--- config.mk ---
export PLATFORM = asap7
export DESIGN_NAME = tia_frame_capture_flat
export DESIGN_NICKNAME = d
export VERILOG_FILES = /design/src/rtl/tia_frame_capture_if.sv /design/src/rtl/tia_frame_capture.sv /design/src/flat_wrapper.sv
export SDC_FILE = /design/constraint.sdc
export NUM_CORES = 1
export LEC_CHECK = 0
export BUFFER_PORTS_ARGS = -buffer_cell BUFx2_ASAP7_75t_R
export CORE_ASPECT_RATIO = 2
export CORE_MARGIN = 1
export CORE_UTILIZATION = 30
export CORNER = BC
export CTS_BUF_LIST = BUFx4_ASAP7_75t_R
export CTS_CLUSTER_SIZE = 30
export DETAILED_ROUTE_END_ITERATION = 16
export GPL_TIMING_DRIVEN = 0
export PLACE_DENSITY_LB_ADDON = 0.25
export RECOVER_POWER = 25
export SETUP_SLACK_MARGIN = 5.0
export SYNTH_ARGS = -nofsm -noshare
export SYNTH_HDL_FRONTEND = slang
export SYNTH_SLANG_ARGS = --single-unit
--- constraint.sdc ---
# times in ps, capacitances in fF
create_clock -name clk -period 675 [get_ports clk]
set_input_delay 135 -clock clk [delete_from_list [all_inputs] [get_ports clk]]
set_output_delay 135 -clock clk [all_outputs]
set_load 3 [all_outputs]
--- src/rtl/tia_frame_capture_if.sv ---
// Pixel stream from tia_frame_capture to a framebuffer writer or host capture.
//   px_valid : FIFO head holds a pixel
//   px_ready : consumer takes the head when px_valid & px_ready
//   px_data  : {c[3:0], l[2:0]} of the head pixel
//   px_x     : head pixel column
//   px_y     : head pixel row
interface tia_frame_capture_if;
  logic       px_valid;
  logic       px_ready;
  logic [6:0] px_data;
  logic [7:0] px_x;
  logic [8:0] px_y;

  modport master (output px_valid, output px_data, output px_x, output px_y, input px_ready);
  modport slave  (input px_valid, input px_data, input px_x, input px_y, output px_ready);
endinterface

--- src/rtl/tia_frame_capture.sv ---
// Captures TIA video pins, recovers frame/line timing from composite sync and
// emits numbered visible pixels through a small FIFO.
//   clk         : TIA colour clock, rising edge
//   reset       : asynchronous, active-high
//   syn         : composite sync
//   blk_bar     : blank, active-low (1 = visible pixel)
//   l, c        : luminance / colour
//   px          : pixel stream (valid/ready, data, x, y)
//   frame_start : one-clock pulse when vertical sync is qualified
//   overflow    : sticky, a pixel was dropped because the FIFO was full
//   locked      : first vertical sync seen since reset
module tia_frame_capture #(
  parameter int unsigned WIDTH      = 160,
  parameter int unsigned HEIGHT     = 262,
  parameter int unsigned VSYNC_MIN  = 456,
  parameter int unsigned FIFO_DEPTH = 4
) (
  input  logic                       clk,
  input  logic                       reset,
  input  logic                       syn,
  input  logic                       blk_bar,
  input  logic [2:0]                 l,
  input  logic [3:0]                 c,
  tia_frame_capture_if.master        px,
  output logic                       frame_start,
  output logic                       overflow,
  output logic                       locked
);

  localparam int unsigned RunW = $clog2(VSYNC_MIN + 1);
  localparam int unsigned PtrW = $clog2(FIFO_DEPTH);

  typedef enum logic [1:0] {StSeekVsync, StWaitLine, StActive} state_e;

  // Input sample stage
  logic       syn_q, blk_q;
  logic [6:0] pix_q;

  always_ff @(posedge clk or posedge reset) begin
    if (reset) begin
      syn_q <= 1'b0;
      blk_q <= 1'b0;
      pix_q <= '0;
    end else begin
      syn_q <= syn;
      blk_q <= blk_bar;
      pix_q <= {c, l};
    end
  end

  state_e          state_q;
  logic [RunW-1:0] run_q;
  logic [7:0]      x_q;
  logic [8:0]      y_q;
  logic            seen_q;   // at least one pixel on the current line

  logic       vsync_hit, hsync_end, in_line, pixel, wr_req;
  logic [7:0] x_base, x_next;
  logic [8:0] y_base;
  logic       seen_base;

  assign vsync_hit = syn_q && (run_q == RunW'(VSYNC_MIN - 1));
  // A falling edge after a full vsync run is not a line boundary.
  assign hsync_end = !syn_q && (run_q != '0) && (run_q < RunW'(VSYNC_MIN));

  // Apply the line boundary first so a pixel on the first clock after sync
  // belongs to the new line.
  always_comb begin
    x_base    = x_q;
    y_base    = y_q;
    seen_base = seen_q;
    if (hsync_end && (state_q == StActive || state_q == StWaitLine)) begin
      x_base    = '0;
      seen_base = 1'b0;
      if (state_q == StActive && seen_q && y_q != 9'h1ff) y_base = y_q + 9'd1;
    end
    in_line = (state_q == StActive) || (state_q == StWaitLine && hsync_end);
    pixel   = in_line && blk_q && !syn_q;
    wr_req  = pixel && (32'(x_base) < WIDTH) && (32'(y_base) < HEIGHT);
    x_next  = (pixel && x_base != 8'hff) ? x_base + 8'd1 : x_base;
  end

  always_ff @(posedge clk or posedge reset) begin
    if (reset) begin
      state_q     <= StSeekVsync;
      run_q       <= '0;
      x_q         <= '0;
      y_q         <= '0;
      seen_q      <= 1'b0;
      frame_start <= 1'b0;
      locked      <= 1'b0;
    end else begin
      frame_start <= 1'b0;
      if (!syn_q)                           run_q <= '0;
      else if (run_q < RunW'(VSYNC_MIN))    run_q <= run_q + RunW'(1);

      if (vsync_hit) begin
        state_q     <= StWaitLine;
        frame_start <= 1'b1;
        locked      <= 1'b1;
        x_q         <= '0;
        y_q         <= '0;
        seen_q      <= 1'b0;
      end else begin
        unique case (state_q)
          StSeekVsync: ;
          StWaitLine, StActive: begin
            if (hsync_end) state_q <= StActive;
            x_q    <= x_next;
            y_q    <= y_base;
            seen_q <= seen_base | pixel;
          end
          default: state_q <= StSeekVsync;
        endcase
      end
    end
  end

  // Output FIFO: {data, x, y}
  logic [23:0]     mem_q [FIFO_DEPTH];
  logic [PtrW-1:0] wr_ptr_q, rd_ptr_q;
  logic [PtrW:0]   count_q;
  logic            full, empty, push, pop;

  assign full  = (count_q == (PtrW + 1)'(FIFO_DEPTH));
  assign empty = (count_q == '0);
  assign pop   = !empty && px.px_ready;
  // A pop on the same clock frees the slot for the incoming pixel.
  assign push  = wr_req && (!full || pop);

  always_ff @(posedge clk or posedge reset) begin
    if (reset) begin
      for (int i = 0; i < FIFO_DEPTH; i++) mem_q[i] <= '0;
      wr_ptr_q <= '0;
      rd_ptr_q <= '0;
      count_q  <= '0;
      overflow <= 1'b0;
    end else begin
      if (push) begin
        mem_q[wr_ptr_q] <= {pix_q, x_base, y_base};
        wr_ptr_q        <= wr_ptr_q + PtrW'(1);
      end
      if (pop) rd_ptr_q <= rd_ptr_q + PtrW'(1);
      count_q <= count_q + (PtrW + 1)'(push) - (PtrW + 1)'(pop);
      if (wr_req && full && !pop) overflow <= 1'b1;
    end
  end

  assign px.px_valid = !empty;
  assign px.px_data  = mem_q[rd_ptr_q][23:17];
  assign px.px_x     = mem_q[rd_ptr_q][16:9];
  assign px.px_y     = mem_q[rd_ptr_q][8:0];

endmodule
--- src/flat_wrapper.sv ---
// flat-port wrapper written by rule: the top's interface ports become plain ports
module tia_frame_capture_flat 
#(
  parameter int unsigned WIDTH      = 160,
  parameter int unsigned HEIGHT     = 262,
  parameter int unsigned VSYNC_MIN  = 456,
  parameter int unsigned FIFO_DEPTH = 4
)
  (clk, reset, syn, blk_bar, l, c, frame_start, overflow, locked, px_px_valid, px_px_data, px_px_x, px_px_y, px_px_ready);
  tia_frame_capture_if px_i ();
  input  logic clk;
  input  logic reset;
  input  logic syn;
  input  logic blk_bar;
  input  logic [2:0] l;
  input  logic [3:0] c;
  output logic frame_start;
  output logic overflow;
  output logic locked;
  output wire logic [$bits(px_i.px_valid)-1:0] px_px_valid;
  output wire logic [$bits(px_i.px_data)-1:0] px_px_data;
  output wire logic [$bits(px_i.px_x)-1:0] px_px_x;
  output wire logic [$bits(px_i.px_y)-1:0] px_px_y;
  input wire logic [$bits(px_i.px_ready)-1:0] px_px_ready;
  assign px_px_valid = px_i.px_valid;
  assign px_px_data = px_i.px_data;
  assign px_px_x = px_i.px_x;
  assign px_px_y = px_i.px_y;
  assign px_i.px_ready = px_px_ready;
  tia_frame_capture #(.WIDTH(WIDTH), .HEIGHT(HEIGHT), .VSYNC_MIN(VSYNC_MIN), .FIFO_DEPTH(FIFO_DEPTH)) u_core (.clk(clk), .reset(reset), .syn(syn), .blk_bar(blk_bar), .l(l), .c(c), .px(px_i), .frame_start(frame_start), .overflow(overflow), .locked(locked));
endmodule
==> impl_summary.txt, run 1 <==
----------------------------------------------------
[Global routing]
  Total GRT Usage ... 0.0753
  Global-route wire length before repair ... 4.17 mm
  Total congestion overflow after global routing ... 0
  Maximum number of pins on one net before global-route repair ... 60
  Number of global-route vias before repair ... 7,215

[Timing]
  Final hold violation count ... 0
  Final critical-path share of the clock period ... 0.621
  Final Max Slew Viols ... 0
  Setup total negative slack ... 0 ps
  Setup repair after global routing missed its margin ... no
  Pin slew with the least headroom to its limit ... 297 ps
  Final setup fails ... 0
  Slew headroom ... 0.0715
  Period minus WS final ... 419 ps
  Worst clock skew ... 4.22 ps
  Max frequency ... 2390 MHz

[Final layout]
  Area Growth Syn to Fin ... 16.2%
  Share of final-layout standard cells stronger than drive strength 1 ... 0.230
  Top library cells by usage in the layout, fill and taps aside ... DFFASRHQNx1, TIEHIx1, AND3x1
  Nets@finish ... 947
  Area of all placed cells without fillers ... 130 um2
  Number of antenna diodes ... 0

[Placed design]
  Area post-placement ... 127 um2
  Final HPWL from detailed placement ... 2.09 mm
  Number of port buffers ... 39
  Final weighted congestion in routability-driven placement ... 0.541

[CTS]
  Quantity of hold-fixing buffers added after cts ... 0
  Number of buffers added by the clock tree synthesis step ... 17
  Library cell used as clock root buffer ... BUFx4
  Post-cts repair resize count ... 0
  CTS tree ... built
  Clock latency of the later-clocked register in the worst-skew pair ... 57 ps
  Maximum clock insertion buffer count ... 2
  Total number of clock tree sinks ... 144
  Reg clk slew, reported paths ... 16 ps
  Setup fix buffers added after clock tree synthesis ... 0
  CTS HTree Levels ... 4

[Worst setup path]
  Type of origin of the critical path ... flip-flop
  Crit end category ... flip-flop
  Kind of critical path ... reg2reg
  Reg-to-reg setup timing slack ... 256 ps
  Arrival time reported for the critical path endpoint ... 462 ps
  Max FO, Critical Path ... 10
  Worst EP required ... 718 ps

[Logic synthesis]
  Gate Count Post-Synth ... 731
  Post-synthesis average cell area ... 0.152 um2
  Yosys Warn Count ... 1
  Post-synthesis register bit count ... 144
  Sequential element share of the synthesized area ... 0.490
  Asr flop ratio synth ... 1.00
  Netlist Area Pre-Place ... 111 um2
  Most used DFF post-synth ... DFFASRHQNx1
  Number of library cell types mapped by synthesis ... 33

[Power and ir drop]
  Leakage dissipation ... 74.3 nW
  Power density relative to cell area ... 6310 mW/mm2
  Peak supply drop ... 1.66 mV

[Route]
  Detailed-route wire length per cell ... 2.43 um
  First-pass DRT Iterations ... 3
  Routed M3 length ... 1.69 mm
  Wire length the detailed router placed on M2 ... 909 um
  Average vias per placed instance ... 6.66
  Residual DRC count ... 0
  Initial DRC Count ... 125
  Via count ... 7,634
  Amount of wire on M4 after detailed routing ... 135 um
  Total routed wirelength ... 2.78 mm
  Post-DRT Antenna Nets ... 0

[Status]
  Run status ... complete, no violations

[Floorplanning]
  Y dimension of the die ... 29.3 um
  Top-Level Pins ... 40
  Floorplan core area ... 366 um2
  Die Area ... 457 um2
  FP Rows ... 100
  Starting density of the core ... 0.305
  Die boundary width ... 15.6 um

[Worst hold path]
  Type of the most critical hold path ... reg2reg

[Flow run]
  Number of violations of the max-capacitance limit ... 0

----------------------------------------------------
==> final timing paths <==
| path | start | endpoint | cells past startpoint |
|---|---|---|---|
| min | u_core.locked$_DFFE_PP0P_ | u_core.locked$_DFFE_PP0P_ | 1 |
| max reg2reg | u_core.y_q[3]$_DFFE_PP0P_ | u_core.count_q[2]$_DFF_PP0_ | 12 |
| max | u_core.y_q[3]$_DFFE_PP0P_ | u_core.count_q[2]$_DFF_PP0_ | 12 |
| min reg2reg | u_core.locked$_DFFE_PP0P_ | u_core.locked$_DFFE_PP0P_ | 1 |
| max in group asynchronous | reset | u_core.mem_q[40]$_DFFE_PP0P_ | 3 |
| min in group asynchronous | reset | u_core.mem_q[2]$_DFFE_PP0P_ | 2 |
==> worst max-delay path, stage by stage, from the launching register on <==
cell	delay (ps)
DFFASRHQNx1	54
OR4x1	41
OR5x1	41
OR5x1	38
XNOR2x1	29
OA31x2	29
AO32x2	33
BUFx6f	21
BUFx3	23
AND3x1	21
FAx1	22
XNOR2x2	29
XNOR2x2	20
==> cell families (layout without fill, tap and decap cells) <==
family / after synthesis / in the layout / share of synthesized area
simple gates: 258 / 258 / 0.210
compound gates: 213 / 213 / 0.212
flops: 144 / 144 / 0.490
buf+inv: 98 / 170 / 0.0632
xor+xnor: 16 / 16 / 0.0232
fa+ha+maj: 1 / 1 / 0.00183
other cells: 1 / 144 / 0.000392
==> power by group <==
| part | total (W) | internal [W] | switching (W) |
|---|---|---|---|
| registers | 0.000267 | 0.000260 | 0.00000761 |
| logic | 0.000355 | 0.000159 | 0.000196 |
| clock network | 0.000195 | 0.0000788 | 0.000116 |
| total | 0.000817 | 0.000498 | 0.000319 |
==> per-layer routing <==
metal	track usage	vias up	part of all wire
M1	-	2788	-
M2	0.138	4542	0.33
M3	0.187	272	0.61
M4	0.0169	32	0.048
M5	0.0170	0	0.017
M6	0	0	0
M7	0	-	0
==> cells in the mapped netlist, types with 3 or more instances <==
| master | count | area, um2 |
|---|---|---|
| OR3x1 | 21 | 1.84 |
| NOR2x1 | 17 | 1.49 |
| XOR2x2 | 5 | 0.802 |
| DFFASRHQNx1 | 144 | 54.6 |
| NAND2x1 | 42 | 3.67 |
| BUFx2 | 28 | 2.04 |
| AND2x2 | 12 | 1.05 |
| OA21x2 | 9 | 0.919 |
| NOR3x1 | 3 | 0.481 |
| OR4x1 | 9 | 0.919 |
| OR2x2 | 30 | 2.62 |
| BUFx12f | 6 | 1.57 |
| OAI21x1 | 31 | 3.62 |
| BUFx3 | 12 | 1.05 |
| XNOR2x2 | 10 | 1.60 |
| AND4x1 | 7 | 0.714 |
| OR5x1 | 4 | 0.467 |
| INVx1 | 51 | 2.23 |
| NAND2x2 | 3 | 0.437 |
| OA211x2 | 28 | 3.27 |
| AOI21x1 | 94 | 11.0 |
| AND3x1 | 109 | 9.54 |
| AO21x1 | 46 | 4.02 |
==> registers in the layout (all words and copies together) (netlist names) <==
name / flops
u_core.mem_q: 96
u_core.run_q: 9
u_core.y_q: 9
u_core.x_q: 8
u_core.pix_q: 7
u_core.count_q: 3
u_core.rd_ptr_q: 2
u_core.state_q: 2
u_core.wr_ptr_q: 2
u_core.blk_q: 1
u_core.frame_start: 1
u_core.locked: 1
u_core.overflow: 1
u_core.seen_q: 1
u_core.syn_q: 1
==> area by class of cell <==
type	count	area (um2)
Fill cell	1831	236
Sequential cell	144	54.6
Multi-Input combinational cell	488	49.8
Tie cell	144	6.30
Tap cell	200	5.83
Buffer	47	4.81
Timing Repair Buffer	41	3.24
Inverter	51	2.23
Clock buffer	21	2.14
Clock inverter	10	0.612
==> through the flow <==
step	worst slack, ps	hold slack [ps]	cells	power [W]	util
6_report	256	37.6	1146	0.000817	0.354
5_1_grt	244	39.4	1146	0.000848	0.354
4_1_cts	254	37.9	1146	0.000828	0.355
3_5_place_dp	258	37.6	1115	0.000635	0.347
3_3_place_gp	153	37.5	1113	0.000639	0.345
2_1_floorplan	271	36.0	874	0.000547	-
(Power assumes the default switching activity.)
==> inputs of run 2 (changes only) <==
==> constraint.sdc (replaced) <==
# times in ps, capacitances in fF
create_clock -name clk -period 340 [get_ports clk]
set_input_delay 68 -clock clk [delete_from_list [all_inputs] [get_ports clk]]
set_output_delay 68 -clock clk [all_outputs]
set_load 3 [all_outputs]
==> impl_summary.txt, run 2 (synthesized netlist as in run 1, its figures left out) <==
----------------------------------------------------
[Power and ir drop]
  Leakage dissipation ... 83.3 nW
  Total power draw ... 0.00164 W
  Power density relative to cell area ... 12,200 mW/mm2
  Peak supply drop ... 2.75 mV

[Global routing]
  Number of global-route vias before repair ... 7,326
  Maximum number of pins on one net before global-route repair ... 52
  Total congestion overflow after global routing ... 0
  Global-route wire length before repair ... 4.23 mm
  Total GRT Usage ... 0.0761

[CTS]
  Reg clk slew, reported paths ... 19 ps
  Total number of clock tree sinks ... 144
  Number of buffers added by the clock tree synthesis step ... 17
  CTS HTree Levels ... 4
  Library cell used as clock root buffer ... BUFx4
  Clock latency of the later-clocked register in the worst-skew pair ... 58 ps
  Maximum clock insertion buffer count ... 2
  CTS tree ... built

[Floorplanning]
  Y dimension of the die ... 29.3 um
  Floorplan core area ... 366 um2
  FP Rows ... 100
  Top-Level Pins ... 40
  Starting density of the core ... 0.305
  Die boundary width ... 15.6 um
  Die Area ... 457 um2

[Timing]
  Final setup fails ... 81
  Worst clock skew ... 3.94 ps
  Hold slack ... 6.24 ps
  Slew headroom ... -0.0995
  Period minus WS final ... 354 ps
  Final critical-path share of the clock period ... 1.04
  Setup repair after global routing missed its margin ... yes
  Final setup slack of the worst path ... -13.8 ps
  Pin slew with the least headroom to its limit ... 352 ps
  Final hold violation count ... 0
  Final Max Slew Viols ... 49
  Max frequency ... 2830 MHz

[Final layout]
  Area Growth Syn to Fin ... 20.6%
  Register with the highest flop count ... u_core.mem_q
  Count of placed standard cells in the final layout, fillers left out ... 1,183
  Registers with the highest flip-flop counts ... u_core.mem_q (96), u_core.run_q (9), u_core.y_q (9)
  Max reg flops ... 96
  Number of antenna diodes ... 0
  Share of final-layout standard cells stronger than drive strength 1 ... 0.263
  Final Util ... 0.367
  Nets@finish ... 983
  Number of inserted filler cells in the final layout ... 1,806
  Top library cells by usage in the layout, fill and taps aside ... DFFASRHQNx1, TIEHIx1, AND3x1

[Worst hold path]
  Type of the most critical hold path ... in2reg

[Placed design]
  Number of port buffers ... 39
  Number of cells after detailed placement ... 1,115
  Final HPWL from detailed placement ... 2.08 mm
  Final weighted congestion in routability-driven placement ... 0.550

[Worst setup path]
  Worst EP required ... 384 ps
  Kind of critical path ... reg2reg
  Max FO, Critical Path ... 4
  Arrival time reported for the critical path endpoint ... 398 ps
  Crit end category ... flip-flop
  Type of origin of the critical path ... flip-flop

[Route]
  Total routed wirelength ... 2.85 mm
  Detailed-route wire length per cell ... 2.41 um
  Residual DRC count ... 0
  Via count ... 7,783
  Initial DRC Count ... 142
  Post-DRT Antenna Nets ... 0
  Average vias per placed instance ... 6.58
  First-pass DRT Iterations ... 4

[Flow run]
  Number of violations of the max-capacitance limit ... 1

[Status]
  Run status ... finished with violations
  Violations in the final reports ... max-capacitance violations, max-slew violations, negative setup slack

----------------------------------------------------
-- run 2: changes by cell type in the layout (fill, tap and decap cells not counted), sizes merged --
cell	delta
BUF	+32
INV	+5
-- run 2: through the flow --
stage	area (um2)	TNS, ps	setup slack, ps
after detailed placement	127	-432	-54.9
after global placement	127	-336	-53.3
after global routing	134	-859	-19.4
final	134	-444	-13.8
after CTS	132	-93.9	-15.7
after floorplan	118	-23.9	-23.9
-- run 2: cell type report --
type                    instances  area [um2]  area share
multi-input cells             488        50.0       0.372
clock buffers                  17        1.74      0.0129
repair buffers                 78        7.42      0.0552
clock inverters                15        1.15     0.00857
flip-flops and latches        144        54.6       0.406
tie cells                     144        6.30      0.0468
plain buffers                  46        5.16      0.0384
inverters                      51        2.23      0.0166
well taps                     200        5.83      0.0434
-- run 2: worst paths after layout --
path | start | endpoint | slack [ps] | depth (start not counted)
worst max register to register | u_core.y_q[2]$_DFFE_PP0P_ | u_core.count_q[2]$_DFF_PP0_ | -14 | 13
worst max-delay path | u_core.y_q[2]$_DFFE_PP0P_ | u_core.count_q[2]$_DFF_PP0_ | -14 | 13
min in group asynchronous | reset | u_core.mem_q[28]$_DFFE_PP0P_ | 82 | 2
worst min register to register | u_core.locked$_DFFE_PP0P_ | u_core.locked$_DFFE_PP0P_ | 37 | 1
worst min-delay path | c[3] | u_core.pix_q[6]$_DFF_PP0_ | 6 | 1
max in group asynchronous | reset | u_core.mem_q[37]$_DFFE_PP0P_ | 87 | 4
-- run 2: power by group --
group | leakage [nW] | total (W) | switching [W] | internal [W]
Clock | 2.09 | 0.000397 | 0.000255 | 0.000142
Combinational | 63.7 | 0.000715 | 0.000396 | 0.000319
Sequential | 17.5 | 0.000529 | 0.0000138 | 0.000515
-- run 2: what timing repair did --
item,CTS,global route
pin swaps,10,14
resized for setup,10,22
gates cloned,0,5
hold buffers,0,0
setup buffers,22,10
endpoints found under the setup margin,96,94
-- run 2: per-layer routing --
layer | up-vias | wire, um | track usage
M3 | 253 | 1760 | 0.189
M4 | 34 | 118 | 0.0149
M2 | 4635 | 924 | 0.140
M6 | 0 | 0 | 0
M7 | - | 0 | 0
M1 | 2861 | - | -
M5 | 0 | 48 | 0.0186
-- run 2: worst max-delay path, cell delays in order (launching register included) --
cell         delay, ps
DFFASRHQNx1         51
OR4x1               33
OR5x1               36
BUFx3               16
OR4x1               30
OR3x1               29
AOI22x1             12
AO32x2              26
BUFx6f              15
BUFx12f             12
AND3x4              18
FAx1                14
XNOR2x2             25
XNOR2x2             20
==> inputs of run 3 (changes only) <==
--- a/config.mk
+++ b/config.mk
@@ -13,9 +13,10 @@
 export CTS_BUF_LIST = BUFx4_ASAP7_75t_R
 export CTS_CLUSTER_SIZE = 30
 export DETAILED_ROUTE_END_ITERATION = 16
+export GPL_ROUTABILITY_DRIVEN = 0
 export GPL_TIMING_DRIVEN = 0
 export PLACE_DENSITY_LB_ADDON = 0.25
-export RECOVER_POWER = 25
+export RECOVER_POWER = 100
 export SETUP_SLACK_MARGIN = 5.0
 export SYNTH_ARGS = -nofsm -noshare
 export SYNTH_HDL_FRONTEND = slang
==> impl_summary.txt, run 3 (synthesized netlist as in run 1, its figures left out) <==
----------------------------------------------------
[Floorplanning]
  Top-Level Pins ... 40
  Die boundary width ... 15.6 um
  Y dimension of the die ... 29.3 um
  Die Area ... 457 um2
  FP Rows ... 100
  Starting density of the core ... 0.305
  Floorplan core area ... 366 um2

[Final layout]
  Max reg flops ... 96
  Number of antenna diodes ... 0
  Nets@finish ... 983
  Registers with the highest flip-flop counts ... u_core.mem_q (96), u_core.run_q (9), u_core.y_q (9)
  Register with the highest flop count ... u_core.mem_q
  Share of final-layout standard cells stronger than drive strength 1 ... 0.262
  Number of inserted filler cells in the final layout ... 1,809
  Top library cells by usage in the layout, fill and taps aside ... DFFASRHQNx1, TIEHIx1, AND3x1
  Area Growth Syn to Fin ... 20.1%

[Timing]
  Period minus WS final ... 353 ps
  Max frequency ... 2830 MHz
  Final setup fails ... 80
  Slew headroom ... -0.0593
  Final critical-path share of the clock period ... 1.04
  Pin slew with the least headroom to its limit ... 339 ps
  Setup total negative slack ... -360 ps
  Final hold violation count ... 0
  Final Max Slew Viols ... 36
  Setup repair after global routing missed its margin ... yes
  Final setup slack of the worst path ... -12.8 ps
  Worst clock skew ... 4.11 ps

[Global routing]
  Total congestion overflow after global routing ... 0
  Total GRT Usage ... 0.0761
  Number of global-route vias before repair ... 7,326
  Global-route wire length before repair ... 4.23 mm
  Maximum number of pins on one net before global-route repair ... 52

[Worst setup path]
  Startpoint of the lowest-slack register-to-register path ... u_core.y_q[2]$_DFFE_PP0P_
  Worst EP required ... 384 ps
  Type of origin of the critical path ... flip-flop
  Max FO, Critical Path ... 4
  Cells traversed along the worst timing path ... OR4x1 > OR5x1 > BUFx3 > OR4x1 > OR3x1 > AOI22x1 > AO32x2 > BUFx6f > BUFx12f > AND3x4 > FAx1 > XNOR2x2 > XNOR2x2
  Cell with the largest stage delay on the worst path ... DFFASRHQNx1
  Worst setup startpoint ... u_core.y_q[2]$_DFFE_PP0P_
  Crit end category ... flip-flop
  Kind of critical path ... reg2reg
  Max stage delay on crit path ... 51 ps
  Arrival time reported for the critical path endpoint ... 397 ps

[Route]
  First-pass DRT Iterations ... 3
  Post-DRT Antenna Nets ... 0
  Via count ... 7,825
  Total routed wirelength ... 2.85 mm
  Residual DRC count ... 0
  Detailed-route wire length per cell ... 2.41 um
  Average vias per placed instance ... 6.61
  Initial DRC Count ... 134

[Power and ir drop]
  Power density relative to cell area ... 12,200 mW/mm2
  Total power draw ... 0.00164 W
  Peak supply drop ... 2.76 mV
  Leakage dissipation ... 82.5 nW

[Status]
  Violations in the final reports ... max-capacitance violations, max-slew violations, negative setup slack
  Run status ... finished with violations

[CTS]
  Clock latency of the later-clocked register in the worst-skew pair ... 58 ps
  Quantity of hold-fixing buffers added after cts ... 0
  Number of buffers added by the clock tree synthesis step ... 17
  CTS HTree Levels ... 4
  Reg clk slew, reported paths ... 19 ps
  CTS tree ... built
  Maximum clock insertion buffer count ... 2
  Library cell used as clock root buffer ... BUFx4
  Total number of clock tree sinks ... 144

[Placed design]
  Final HPWL from detailed placement ... 2.08 mm
  Number of port buffers ... 39
  Worst setup slack before clock tree synthesis ... -54.9 ps

[Worst hold path]
  Type of the most critical hold path ... in2reg
  Beginning of the worst hold path ... c[3]

[Flow run]
  Number of violations of the max-capacitance limit ... 1

----------------------------------------------------
==> run 3: cell types whose count changed in the layout (fill, tap and decap cells not counted) <==
cell / change
BUFx2: +7
BUFx3: -5
BUFx16f: -2
AND3x1: +1
AND3x2: -1
==> run 3: layout make-up <==
cell class / count / area, um2 / area share
Sequential cell: 144 / 54.6 / 0.408
Multi-Input combinational cell: 488 / 50.0 / 0.374
Timing Repair Buffer: 78 / 6.87 / 0.0513
Tie cell: 144 / 6.30 / 0.0471
Tap cell: 200 / 5.83 / 0.0436
Buffer: 46 / 5.15 / 0.0384
Inverter: 51 / 2.23 / 0.0167
Clock buffer: 17 / 1.74 / 0.0130
Clock inverter: 15 / 1.15 / 0.00860
==> run 3: worst paths after layout <==
kind / slack (ps) / cells after the start / to
worst max-delay path: -13 / 13 / u_core.count_q[2]$_DFF_PP0_
worst min-delay path: 7 / 1 / u_core.pix_q[6]$_DFF_PP0_
worst max register to register: -13 / 13 / u_core.count_q[2]$_DFF_PP0_
worst min register to register: 37 / 1 / u_core.locked$_DFFE_PP0P_
max in group asynchronous: 5 / 4 / u_core.mem_q[37]$_DFFE_PP0P_
min in group asynchronous: 79 / 2 / u_core.mem_q[28]$_DFFE_PP0P_
==> run 3: stage by stage <==
step | hold WS (ps) | cells | area [um2] | utilization
final | 6.58 | 1183 | 134 | 0.366
after global routing | 1.03 | 1183 | 134 | 0.366
after CTS | 3.48 | 1169 | 132 | 0.362
after detailed placement | 37.6 | 1115 | 127 | 0.348
after global placement | 37.7 | 1113 | 127 | 0.346
after floorplan | 36.0 | 874 | 118 | -
==> run 3: routing by layer <==
metal	global-route usage	wire length, um
M4	0.0149	124
M6	0	0
M3	0.189	1760
M7	0	0
M5	0.0186	48
M2	0.140	915
==> run 3: power breakdown <==
part,switching (W),internal [W],leakage [nW]
clock network,0.000255,0.000142,2.09
logic,0.000395,0.000316,62.9
registers,0.0000139,0.000516,17.5
==> run 3: worst max-delay path: cells and delay by family, from the launching register on <==
kind / cells / cell delay [ps]
compound gates: 2 / 38
xor+xnor: 2 / 45
fa+ha+maj: 1 / 14
buf+inv: 3 / 43
flops: 1 / 51
simple gates: 5 / 146
==> run 3: timing repair <==
action,in CTS,in global routing
endpoints found under the setup margin,96,94
resized for setup,10,22
gates cloned,0,5
setup buffers,22,10
pin swaps,10,14
